==> src/rtl/mem_port_arbiter.sv <==
// Two-port round-robin arbiter serialising accesses onto the shared word-paired RAM.
// One transaction at a time; completion is a one-cycle done pulse per port.
module mem_port_arbiter #(
    parameter int ADDR_W  = 10,
    parameter int DATA_W  = 20,
    parameter int TIMEOUT = 15
) (
    input  logic              clk,
    input  logic              rst,
    input  logic              req0,
    input  logic              we0,
    input  logic [ADDR_W-1:0] addr0,
    input  logic [DATA_W-1:0] wdata0,
    output logic              done0,
    output logic [DATA_W-1:0] rdata0,
    input  logic              req1,
    input  logic              we1,
    input  logic [ADDR_W-1:0] addr1,
    input  logic [DATA_W-1:0] wdata1,
    output logic              done1,
    output logic [DATA_W-1:0] rdata1,
    output logic              err,
    output logic              mem_req,
    output logic              mem_we,
    output logic [ADDR_W-1:0] mem_addr,
    output logic [DATA_W-1:0] mem_wdata,
    input  logic [DATA_W-1:0] mem_rdata,
    input  logic              mem_ready
);

    localparam int CNT_W = $clog2(TIMEOUT + 1);

    typedef enum logic [2:0] {
        S_IDLE      = 3'd0,
        S_ISSUE     = 3'd1,
        S_WAIT_LOW  = 3'd2,
        S_WAIT_HIGH = 3'd3,
        S_DONE      = 3'd4
    } state_t;

    state_t             state_r;
    state_t             state_s;
    logic [CNT_W-1:0]   cnt_r;
    logic               cur_r;
    logic               last_grant_r;
    logic               grant_s;
    logic               limit_s;
    logic               to_hit_s;
    logic               capture_s;
    logic               mem_req_s;
    logic               done0_s;
    logic               done1_s;
    logic               err_s;

    // Under contention the port that was not served last wins.
    assign grant_s   = (req0 && req1) ? ~last_grant_r : req1;
    // The counter value seen in the last permitted wait cycle.
    assign limit_s   = (cnt_r == CNT_W'(TIMEOUT - 1));
    assign to_hit_s  = limit_s && (((state_r == S_WAIT_LOW) && mem_ready) ||
                                   ((state_r == S_WAIT_HIGH) && !mem_ready));
    assign capture_s = (state_r == S_WAIT_HIGH) && mem_ready;

    // State register.
    always_ff @(posedge clk or posedge rst) begin
        if (rst) begin
            state_r <= S_IDLE;
        end else begin
            state_r <= state_s;
        end
    end

    // Next-state logic.
    always_comb begin
        state_s = state_r;
        case (state_r)
            S_IDLE: begin
                if (mem_ready && (req0 || req1)) begin
                    state_s = S_ISSUE;
                end else begin
                    state_s = S_IDLE;
                end
            end
            S_ISSUE: state_s = S_WAIT_LOW;
            S_WAIT_LOW: begin
                if (!mem_ready) begin
                    state_s = S_WAIT_HIGH;
                end else if (limit_s) begin
                    state_s = S_DONE;
                end else begin
                    state_s = S_WAIT_LOW;
                end
            end
            S_WAIT_HIGH: begin
                if (mem_ready || limit_s) begin
                    state_s = S_DONE;
                end else begin
                    state_s = S_WAIT_HIGH;
                end
            end
            S_DONE:  state_s = S_IDLE;
            default: state_s = S_IDLE;
        endcase
    end

    // Output decode from the next state so the pulses are registered alongside it.
    always_comb begin
        mem_req_s = 1'b0;
        done0_s   = 1'b0;
        done1_s   = 1'b0;
        err_s     = err | to_hit_s;
        if (state_s == S_ISSUE) begin
            mem_req_s = 1'b1;
        end else begin
            mem_req_s = 1'b0;
        end
        if (state_s == S_DONE) begin
            done0_s = ~cur_r;
            done1_s = cur_r;
        end else begin
            done0_s = 1'b0;
            done1_s = 1'b0;
        end
    end

    // Datapath: latched request, wait counter, captured read data, sticky error.
    always_ff @(posedge clk or posedge rst) begin
        if (rst) begin
            mem_req      <= 1'b0;
            mem_we       <= 1'b0;
            mem_addr     <= '0;
            mem_wdata    <= '0;
            done0        <= 1'b0;
            done1        <= 1'b0;
            rdata0       <= '0;
            rdata1       <= '0;
            err          <= 1'b0;
            cnt_r        <= '0;
            cur_r        <= 1'b0;
            last_grant_r <= 1'b1;
        end else begin
            mem_req <= mem_req_s;
            done0   <= done0_s;
            done1   <= done1_s;
            err     <= err_s;
            case (state_r)
                S_IDLE: begin
                    if (state_s == S_ISSUE) begin
                        cur_r     <= grant_s;
                        mem_we    <= grant_s ? we1 : we0;
                        mem_addr  <= grant_s ? addr1 : addr0;
                        mem_wdata <= grant_s ? wdata1 : wdata0;
                    end
                end
                S_ISSUE: cnt_r <= '0;
                S_WAIT_LOW: begin
                    if (!mem_ready) begin
                        cnt_r <= '0;
                    end else begin
                        cnt_r <= cnt_r + CNT_W'(1);
                    end
                end
                S_WAIT_HIGH: begin
                    cnt_r <= cnt_r + CNT_W'(1);
                    if (capture_s && !cur_r) begin
                        rdata0 <= mem_rdata;
                    end
                    if (capture_s && cur_r) begin
                        rdata1 <= mem_rdata;
                    end
                end
                S_DONE: begin
                    last_grant_r <= cur_r;
                    mem_we       <= 1'b0;
                end
                default: cnt_r <= '0;
            endcase
        end
    end

endmodule
==> config.mk <==
export PLATFORM = asap7
export DESIGN_NAME = mem_port_arbiter
export DESIGN_NICKNAME = d
export VERILOG_FILES = /design/src/rtl/mem_port_arbiter.sv
export SDC_FILE = /design/constraint.sdc
export NUM_CORES = 1
export LEC_CHECK = 0
export ABC_CLOCK_PERIOD_IN_PS = 510
export CELL_PAD_IN_SITES_DETAIL_PLACEMENT = 1
export CELL_PAD_IN_SITES_GLOBAL_PLACEMENT = 1
export CORE_MARGIN = 3
export CORE_UTILIZATION = 30
export CORNER = TC
export CTS_CLUSTER_SIZE = 8
export DETAILED_ROUTE_END_ITERATION = 16
export DONT_BUFFER_PORTS = 1
export GPL_TIMING_DRIVEN = 1
export MAX_ROUTING_LAYER = M5
export PLACE_DENSITY = 0.66
export SYNTH_ARGS = -nofsm -noshare
export SYNTH_HDL_FRONTEND = slang
export SYNTH_SLANG_ARGS = --single-unit
==> constraint.sdc <==
# times in ps, capacitances in fF
create_clock -name clk -period 510 [get_ports clk]
set_input_delay 25.5 -clock clk [delete_from_list [all_inputs] [get_ports clk]]
set_output_delay 25.5 -clock clk [all_outputs]
set_load 1 [all_outputs]
# Yosys cells after proc, flatten, opt, wreduce, memory -nomap -nowiden
# Index checks and enable logic that the tools add are counted.
[totals]
output_inout_bits = 75
mem_bits_rw = 0
n_memories = 0
latchBits = 0
word_cells = 61
romBits = 0
reg_bits = 84
inputBits = 87
[classes]
n_shift = 0
add_sub_neg = 1
n_lt_le_gt_ge = 0
n_bitwise = 3
n_div = 0
multipliers = 0
muxes = 16
eq_ne = 8
n_reduce_logical = 20
[op_table]
columns = ["cell", "n"]
rows = [
  ["$mux 20", 1],
  ["$pmux 3 s4", 1],
  ["$pmux 4 s3", 1],
  ["$mux 10", 1],
  ["$mux 3", 3],
  ["$logic_and 1x1->1", 8],
  ["$reduce_and 2->1", 4],
  ["$mux 1", 7],
  ["$eq 3x1->1 const B", 2],
  ["$eq 3x2->1 const B", 2],
  ["$eq 3x3->1 const B", 2],
  ["$add 4x1->4 const B", 1],
  ["$eq 4x4->1 const B", 1],
  ["$mux 4", 1],
  ["$logic_not 3->1", 1],
  ["$logic_or 1x1->1", 3],
  ["$logic_not 1->1", 2],
  ["$ne 2x2->1 const B", 1],
  ["$not 1->1", 2],
  ["$pmux 1 s2", 1],
  ["$reduce_bool 2->1", 1],
  ["$reduce_or 2->1", 1],
  ["$or 1x1->1", 1],
]

# Logic depth before layout (Yosys ltp)
# Gate-level depths: netlist of the first run.
[depth]
ltp_word = 7
ltp_mapped = 6
depth_no_buf = 4

# Worst setup path before layout of the first run
# No wires, ideal clock.
[synth_timing]
path_kind = "register -> register"
start = "register state_r[0]"
end = "register mem_addr[0]"
n_path_buf = 2
setup_ps = 18.8
t_arrival_ps = 216.1
path_stages_with_launch = 7
slack_ps = 275.1
required_time_ps = 491.2
synth_period_minus_slack_ps = 234.9
path_cell_list = "DFFASRHQNx1 NAND2x1 OR4x1 BUFx6f BUFx12f NAND2x1 OA21x2"
[synth_between]
elab_chain_len = 4
word_cells_on_any_way = 7
classes_between = "eq/ne (4); mux (1); reduce/logical (2)"
[synth_lines]
columns = ["element", "line_no", "source"]
rows = [
  ["from (decl)", "41", "state_t state_r;"],
  ["from (signal assigned)", "68", "state_r <= state_s;"],
  ["$eq 3x2->1 (tied with other cells)", "75", "case (state_r)"],
  ["$pmux 3 s4", "75", ""],
  ["$eq 3x1->1", "147", "if (state_s == S_ISSUE) begin"],
  ["$reduce_and 2->1 (no line) (*)", "-", ""],
  ["to (signal assigned)", "150", "mem_addr <= grant_s ? addr1 : addr0;"],
  ["to (decl)", "25", "output logic [ADDR_W-1:0] mem_addr,"],
]
# Mark *: on every way between the ends. The rest lies on a longest branch, timed or not.
# A chain may end at the register's enable or synchronous reset.

# Worst setup path after layout of the first run
[layout_timing]
start = "register state_r[2]"
end = "register rdata1[7]"
[layout_between]
elab_chain_len = 4
[layout_lines]
columns = ["element", "line_no", "source"]
rows = [
  ["$eq 3x2->1 (*)", "61, 145", ""],
  ["$logic_and 1x1->1", "61", "assign capture_s = (state_r == S_WAIT_HIGH) && mem_ready;"],
  ["$logic_and 1x1->1", "167", "if (capture_s && cur_r) begin"],
  ["$reduce_and 2->1 (no line) (*)", "-", ""],
  ["to (signal assigned)", "168", "rdata1 <= mem_rdata;"],
  ["to (decl)", "21", "output logic [DATA_W-1:0] rdata1,"],
]
# Marks and branches as above.

==> results of run 1 <==
-- Yosys cell counts, drive strengths merged --
master | instances | share of area [%]
XNOR2 | 1 | 0.26
AND3 | 3 | 0.42
NOR2 | 2 | 0.28
DFFASRHQN | 84 | 51
AOI21 | 2 | 0.37
TIEHI | 1 | 0.070
OA211 | 31 | 5.8
INV | 84 | 5.9
XOR2 | 1 | 0.26
OR2 | 1 | 0.14
NAND2 | 75 | 10
NOR3 | 2 | 0.51
BUF | 27 | 4.8
OAI21 | 3 | 0.56
OR5 | 2 | 0.37
AND2 | 9 | 1.3
OR3 | 1 | 0.14
OR4 | 4 | 0.65
OA21 | 75 | 12
AO21 | 33 | 4.6
-- registers in the layout, summed over array words and instances (netlist names) --
register      count
mem_wdata        20
rdata0           20
rdata1           20
mem_addr         10
cnt_r             4
state_r           3
cur_r             1
done0             1
done1             1
err               1
last_grant_r      1
mem_req           1
mem_we            1
-- kinds of logic after synthesis --
| family | after synthesis | share of synthesized area, % |
|---|---|---|
| compound gates | 144 | 23.6 |
| xor+xnor | 2 | 0.513 |
| flops | 84 | 50.9 |
| other cells | 1 | 0.0699 |
| buf+inv | 111 | 10.7 |
| simple gates | 99 | 14.3 |
-- critical path: stages (launching register included) --
cell and delay, ps:
DFFASRHQNx1 75, INVx1 24, OR5x1 99, BUFx6f 51
NAND2x1 19, OA21x2 23, BUFx2 17
-- area by class of cell --
type / instances / area, µm² / share of cell area, %
multi-input combinational: 245 / 24.0 / 30.2
clock buffer: 12 / 1.37 / 1.72
sequential: 84 / 31.8 / 40.1
inverter: 84 / 3.73 / 4.70
timing repair buffer: 157 / 11.6 / 14.6
tie: 84 / 3.67 / 4.62
tap: 104 / 3.03 / 3.82
clock inverter: 3 / 0.248 / 0.312
-- power by group --
group / leakage [nW] / internal (mW) / switching, mW
Clock: 1.97 / 0.0513 / 0.0662
Sequential: 15.6 / 0.323 / 0.0698
Combinational: 34.7 / 0.211 / 0.187
Total: 52.3 / 0.585 / 0.323
-- per-layer routing --
layer	vias up	share of wire (%)	GRT usage, %
M2	2621	36	11.2
M5	0	5.3	1.84
M1	1772	-	-
M7	-	0	-
M4	76	18	4.31
M6	0	0	-
M3	330	40	8.92
-- worst paths after layout --
check	endpoint	slack [ps]	depth (start not counted)
worst max-delay path	rdata1[7]	176	6
worst min-delay path	mem_wdata[15]	7	3
worst max register to register	rdata1[7]	176	6
worst min register to register	err	55	1
max in group asynchronous	done0	391	5
min in group asynchronous	cnt_r[3]	11	4
-- repair_timing --
item / in CTS / in global routing
hold buffers: 125 / 26
hold endpoints to repair: 128 / 15
setup endpoints to repair: 0 / 0
==> metrics.md, run 1 <==
| Metric | Value |
|---|---|
| Drc violations | `0` |
| Hold path startpoint | `wdata0[15]` |
| First-pass GRT wire length | `2.75 mm` |
| Synth-to-Final Area Change | `27.0%` |
| Period utilization | `65.5%` |
| Design Area, Final | `79.5 µm²` |
| Num rows | `52` |
| Worst Path Required | `558 ps` |
| DRT Pass-1 Iters | `4` |
| Commonest cells after routing, fill and taps aside | `152 x BUFx2, 84 x DFFASRHQNx1, 84 x TIEHIx1, 81 x INVx1` |
| Total CTS buffers | `9` |
| Post-Synthesis Cells | `441` |
| Postcts setup bufs | `0` |
| Max Cap Violations | `0` |
| Cell area after synthesis | `62.6 µm²` |
| Post-synthesis average cell area | `0.142 µm²` |
| End-of-flow core utilization | `39.3%` |
| Post-DP HPWL | `1.33 mm` |
| Setup TNS | `0 ps` |
| M4 WL | `343 µm` |
| Core area | `202 µm²` |
| Setup Skew | `3.94 ps` |
| H-tree depth | `3` |
| Reg2Reg Launch Point | `state_r[2]` |
| Share of layout cells above drive strength 1 | `43.8%` |
| Fmax | `2990 MHz` |
| Die H | `20.4 µm` |
| Peak supply drop | `2550 µV` |
| Dpl cells | `607` |
| Leakage | `52.3 nW` |
| Commonest non-fill, non-tap cell in the layout | `BUFx2` |
| PD cells | `11400 nW/µm²` |
| ANT cells | `0` |
| Critical Path End Type | `register` |
| Bufs on Longest Clock Path | `2` |
| Number of global-route vias before repair | `4549` |
| Total length of routed wires | `1.89 mm` |
| Fin Hold WS | `7.26 ps` |
| Via-per-instance ratio | `6.21` |
| Cell Area, Placed | `66.8 µm²` |
| Unrepaired setup endpoints after global routing | `no` |
| Post-layout min period | `334 ps` |
| Hold Fails Final Rpt | `0` |
| Worst-Margin Slew | `228 ps` |
| Worst path arrival time | `382 ps` |
| Tot Pwr | `908 µW` |
| IO Pins | `162` |
| Grt total ovfl | `0` |
| CTS resizes | `0` |
| DRT iter0 DRCs | `103` |
| WL M3 | `761 µm` |
| Max_slew headroom | `28.8%` |
| Post-route ant nets | `0` |
| DR WL/cell | `2.44 µm` |
| Vias | `4799` |
| Largest net degree at the start of global routing | `65` |
| CTS tree | `built` |
| Clock root buffer | `BUFx4` |
| Fin nets | `752` |
| Synth Warn # | `1` |
| Port-buffer cells | `0` |
| Hold crit path type | `in -> reg` |
| Filler cell count | `1291` |
| Insertion delay to the later sink of the worst-skew pair | `64 ps` |
| Non-Filler Instances | `773` |
| Seq/Total Area, Yosys | `50.9%` |
| Starting Density | `30.9%` |
| CTS clk-pin slew, worst paths | `25 ps` |
| CP Class | `reg -> reg` |
| Dpl ws | `193 ps` |
| CP Max Fanout | `26` |
| Status | `completed` |
| Die area | `418 µm²` |
| Type of origin of the critical path | `register` |
| Distinct cells, synth | `24` |
| Fin. max-slew vios | `0` |
| M2 wire length | `682 µm` |
| Die W | `20.4 µm` |
| Final Wtd Congestion | `0.560` |
| Total GRT Usage | `6.88%` |
| Setup-failing EPs final | `0` |
| Setup ws final | `176 ps` |
| Yosys reg bits | `84` |
| Worst setup path start | `state_r[2]` |
| Sink Count | `84` |
No activity file was read; power rests on OpenSTA's default activity.
==> run 2: changes to the inputs <==
--- a/config.mk
+++ b/config.mk
@@ -5,7 +5,7 @@
 export SDC_FILE = /design/constraint.sdc
 export NUM_CORES = 1
 export LEC_CHECK = 0
-export ABC_CLOCK_PERIOD_IN_PS = 510
+export ABC_CLOCK_PERIOD_IN_PS = 295
 export CELL_PAD_IN_SITES_DETAIL_PLACEMENT = 1
 export CELL_PAD_IN_SITES_GLOBAL_PLACEMENT = 1
 export CORE_MARGIN = 3
@@ -16,7 +16,7 @@
 export DONT_BUFFER_PORTS = 1
 export GPL_TIMING_DRIVEN = 1
 export MAX_ROUTING_LAYER = M5
-export PLACE_DENSITY = 0.66
+export PLACE_DENSITY = 0.68
 export SYNTH_ARGS = -nofsm -noshare
 export SYNTH_HDL_FRONTEND = slang
 export SYNTH_SLANG_ARGS = --single-unit
==> constraint.sdc (replaced) <==
# times in ps, capacitances in fF
create_clock -name clk -period 295 [get_ports clk]
set_input_delay 14.75 -clock clk [delete_from_list [all_inputs] [get_ports clk]]
set_output_delay 14.75 -clock clk [all_outputs]
set_load 1 [all_outputs]
==> metrics.md, run 2 (same netlist as run 1, synthesis figures left out) <==
| Metric | Value |
|---|---|
| Cell Area, Placed | `68.0 µm²` |
| Clock root buffer | `BUFx4` |
| Fin. max-slew vios | `0` |
| M2 wire length | `704 µm` |
| Num rows | `52` |
| Max_slew headroom | `39.1%` |
| DR top layer | `M5` |
| First-pass GRT wire length | `2.83 mm` |
| Commonest cells after routing, fill and taps aside | `192 x BUFx2, 84 x DFFASRHQNx1, 84 x TIEHIx1, 81 x INVx1` |
| CTS tree | `built` |
| Post-DP HPWL | `1.38 mm` |
| Largest net degree at the start of global routing | `44` |
| Total GRT Usage | `7.12%` |
| Worst path arrival time | `342 ps` |
| Sink Count | `84` |
| Max Cap Violations | `0` |
| Status | `completed` |
| Total length of routed wires | `2.05 mm` |
| CP Max Fanout | `40` |
| Sink of the worst hold path | `mem_req` |
| Dpl ws | `38.8 ps` |
| Postcts setup bufs | `0` |
| CP Class | `reg -> reg` |
| Critical Path End Type | `register` |
| Setup ws final | `3.79 ps` |
| DR WL/cell | `2.49 µm` |
| Reg2Reg Launch Point | `state_r[0]` |
| CTS clk-pin slew, worst paths | `29 ps` |
| Core area | `202 µm²` |
| Die area | `418 µm²` |
| Port-buffer cells | `0` |
| Non-Filler Instances | `825` |
| WL M3 | `934 µm` |
| Worst Path Required | `345 ps` |
| Via-per-instance ratio | `6.11` |
| Fmax | `3430 MHz` |
| R2R Setup Slk | `4 ps` |
| Area of the multi-input gates | `24.0 µm²` |
| Total CTS buffers | `9` |
| Number of global-route vias before repair | `4670` |
| PD cells | `19700 nW/µm²` |
| Hold Fails Final Rpt | `0` |
| DRT iter0 DRCs | `162` |
| Worst-Margin Slew | `195 ps` |
| Reg2reg end | `mem_wdata[14]` |
| Hold path startpoint | `req1` |
| Fin nets | `803` |
| Post-layout min period | `291 ps` |
| Vias | `5038` |
| Largest regs | `mem_wdata x20, rdata0 x20, rdata1 x20` |
| Insertion delay to the later sink of the worst-skew pair | `66 ps` |
| Setup-failing EPs final | `0` |
| Post-CTS Hold Fix Bufs | `128` |
| Leakage | `57.9 nW` |
| Synth-to-Final Area Change | `34.3%` |
| Drc violations | `0` |
| Bufs on Longest Clock Path | `2` |
| Commonest non-fill, non-tap cell in the layout | `BUFx2` |
| Starting Density | `30.9%` |
| Die H | `20.4 µm` |
| Peak supply drop | `3230 µV` |
| Register Area | `31.8 µm²` |
| Final Wtd Congestion | `0.575` |
| Period utilization | `98.7%` |
| End-of-flow core utilization | `41.5%` |
| CTS resizes | `0` |
| DRT Pass-1 Iters | `4` |
| Worst-case reg-to-reg path depth | `6` |
| H-tree depth | `3` |
| Setup TNS | `0 ps` |
| Hold path cells | `4` |
| Setup Skew | `4.42 ps` |
| Type of origin of the critical path | `register` |
| Design Area, Final | `84.0 µm²` |
| Unrepaired setup endpoints after global routing | `no` |
| Hold crit path type | `in -> reg` |
| Dpl cells | `617` |
| M4 WL | `314 µm` |
| Share of layout cells above drive strength 1 | `47.9%` |
| ANT cells | `0` |
| IO Pins | `162` |
| Filler cell count | `1295` |
| Grt total ovfl | `0` |
| Post-route ant nets | `0` |
| Die W | `20.4 µm` |
[run 2: changes by cell type in the layout (fill, tap and decap cells not counted)]
cell,before,now
BUFx6f,1,4
INVx4,0,1
BUFx3,5,11
INVx3,3,2
BUFx2,152,192
INVx6,0,1
CKINVDCx6p67,0,1
BUFx10,1,2
[run 2: power by group]
group          internal, mW  switching (mW)  total [mW]
registers             0.558           0.122       0.680
logic                 0.409           0.344       0.753
clock network        0.0913           0.130       0.222
[run 2: layer usage]
| metal | vias to the layer above | GRT usage [%] |
|---|---|---|
| M3 | 310 | 10.1 |
| M7 | - | - |
| M6 | 0 | - |
| M5 | 0 | 2.10 |
| M4 | 86 | 4.49 |
| M1 | 1875 | - |
| M2 | 2767 | 10.4 |
[run 2: how the worst max path moves through the flow]
stage	start	endpoint	slack, ps	depth (start not counted)
final	state_r[0]	mem_wdata[14]	4	6
after detailed placement	state_r[0]	mem_wdata[15]	39	5
after global placement	cur_r	rdata1[14]	41	4
after global routing	state_r[0]	mem_wdata[12]	3	6
after floorplan	state_r[0]	mem_addr[0]	60	6
after CTS	cur_r	rdata0[4]	15	6
[run 2: through the flow]
stage / hold WS (ps) / power (mW)
after floorplan: 25.4 / 1.23
after global placement: 25.8 / 1.29
after detailed placement: 25.8 / 1.30
after CTS: -32.8 / 1.61
after global routing: -0.342 / 1.73
final: 2.49 / 1.65
[run 2: critical path, cell delays in order, from the launching register on]
cell         delay (ps)
DFFASRHQNx1          80
NAND2x1              25
OR4x1                51
BUFx6f               34
NAND2x1              24
OA21x2               25
BUFx2                18
[run 2: cell type report]
| class | count | share of cell area (%) |
|---|---|---|
| sequential | 84 | 37.9 |
| tap | 104 | 3.61 |
| timing repair buffer | 208 | 18.7 |
| clock inverter | 5 | 0.867 |
| clock buffer | 11 | 1.54 |
| multi-input combinational | 245 | 28.5 |
| tie | 84 | 4.37 |
| inverter | 84 | 4.44 |
==> run 3: changes to the inputs <==
--- a/config.mk
+++ b/config.mk
@@ -11,6 +11,7 @@
 export CORE_MARGIN = 3
 export CORE_UTILIZATION = 30
 export CORNER = TC
+export CTS_BUF_LIST = BUFx2_ASAP7_75t_R
 export CTS_CLUSTER_SIZE = 8
 export DETAILED_ROUTE_END_ITERATION = 16
 export DONT_BUFFER_PORTS = 1
==> metrics.md, run 3 (same netlist as run 1, synthesis figures left out) <==
| Metric | Value |
|---|---|
| Status | `complete, but fails checks` |
| Failing checks | `negative setup slack` |
| DRT Pass-1 Iters | `4` |
| H-tree depth | `3` |
| Dpl ws | `38.8 ps` |
| Leakage | `58.5 nW` |
| Fin. max-slew vios | `0` |
| Final Wtd Congestion | `0.575` |
| CTS clk-pin slew, worst paths | `45 ps` |
| Clock root buffer | `BUFx2` |
| Hold Fails Final Rpt | `0` |
| Peak supply drop | `3140 µV` |
| Critical Path End Type | `register` |
| Max Cap Violations | `0` |
| PD cells | `19800 nW/µm²` |
| Total GRT Usage | `7.08%` |
| Setup ws final | `-0.587 ps` |
| Post-DP HPWL | `1.38 mm` |
| Post-layout min period | `296 ps` |
| Total length of routed wires | `2.03 mm` |
| Starting Density | `30.9%` |
| Type of origin of the critical path | `register` |
| Post-route ant nets | `0` |
| IO Pins | `162` |
| End-of-flow core utilization | `41.8%` |
| Hold crit path type | `in -> reg` |
| Bufs on Longest Clock Path | `2` |
| Core area | `202 µm²` |
| Dpl cells | `617` |
| Share of layout cells above drive strength 1 | `48.9%` |
| Sink Count | `84` |
| Setup TNS | `-0.587 ps` |
| Design Area, Final | `84.6 µm²` |
| CTS tree | `built` |
| Fin nets | `818` |
| Drc violations | `0` |
| First-pass GRT wire length | `2.82 mm` |
| CP Class | `reg -> reg` |
| Setup-failing EPs final | `1` |
| Port-buffer cells | `0` |
| Vias | `5167` |
| Num rows | `52` |
| Non-Filler Instances | `840` |
| Setup Skew | `7.21 ps` |
| CP Max Fanout | `40` |
| Worst setup path start | `state_r[1]` |
| Synth-to-Final Area Change | `35.2%` |
| Hold path startpoint | `mem_ready` |
| Commonest non-fill, non-tap cell in the layout | `BUFx2` |
| DRT iter0 DRCs | `142` |
| Die H | `20.4 µm` |
| Cell Area, Placed | `68.0 µm²` |
| Via-per-instance ratio | `6.15` |
| Die W | `20.4 µm` |
| Commonest cells after routing, fill and taps aside | `215 x BUFx2, 84 x DFFASRHQNx1, 84 x TIEHIx1, 81 x INVx1` |
| Max_slew headroom | `35.7%` |
| Reg2Reg Launch Point | `state_r[1]` |
| Period utilization | `100%` |
| DR WL/cell | `2.42 µm` |
| Largest net degree at the start of global routing | `44` |
| Largest regs | `mem_wdata x20, rdata0 x20, rdata1 x20` |
| Fmax | `3380 MHz` |
| Total CTS buffers | `9` |
| Worst path arrival time | `352 ps` |
| Grt total ovfl | `0` |
| ANT cells | `0` |
| Insertion delay to the later sink of the worst-skew pair | `70 ps` |
| Worst Path Required | `351 ps` |
| Worst-Margin Slew | `206 ps` |
| Number of global-route vias before repair | `4695` |
| Die area | `418 µm²` |
[run 3: changes by cell type in the layout (fill, tap and decap cells not counted)]
cell    change
BUFx2      +23
BUFx8       -1
BUFx3       +1
INVx2       +2
BUFx10      -1
BUFx4       -9
[run 3: repair_timing]
item,4_1_cts,5_1_grt
endpoints found under the setup margin,0,1
hold buffers,127,79
hold endpoints to repair,124,35
resized for setup,0,0
setup buffers,0,1
[run 3: routing by layer]
layer  global-route usage [%]  vias up  wire, µm
M1                          -     1905         -
M2                       10.5     2861       693
M3                       9.77      311       908
M4                       4.48       90       303
M5                       2.27        0       122
M6                          -        0         0
M7                          -        -         0
[run 3: through the flow]
stage / power, mW / hold WS [ps]
after floorplan: 1.23 / 25.4
after global placement: 1.29 / 25.8
after detailed placement: 1.30 / 25.8
after CTS: 1.59 / -45.5
after global routing: 1.76 / -0.0935
final: 1.68 / 5.27
[run 3: cell type report]
class	instances	area (µm²)
clock buffer	9	0.656
fill	1301	118
clock inverter	7	0.846
inverter	84	3.73
timing repair buffer	223	16.9
tap	104	3.03
sequential	84	31.8
tie	84	3.67
multi-input combinational	245	24.0
[run 3: path summary, 6_finish.rpt]
check                                 to  slack (ps)  depth (start not counted)
setup reg to reg           mem_wdata[15]        -0.6                          6
hold / removal                state_r[2]           5                          5
max in group asynchronous   last_grant_r         180                          5
hold reg to reg                      err          53                          1
min in group asynchronous      rdata0[1]          16                          6
setup / recovery           mem_wdata[15]        -0.6                          6
[run 3: worst max-delay path, cell delays in order (launching register included)]
cell,delay (ps)
DFFASRHQNx1,83
NAND2x1,23
OR4x1,51
BUFx6f,33
NAND2x1,25
OA21x2,25
BUFx2,18
[run 3: power by group]
| group | internal [mW] | switching, mW |
|---|---|---|
| Combinational | 0.466 | 0.362 |
| Sequential | 0.556 | 0.121 |
| Clock | 0.0436 | 0.129 |
| Total | 1.07 | 0.612 |
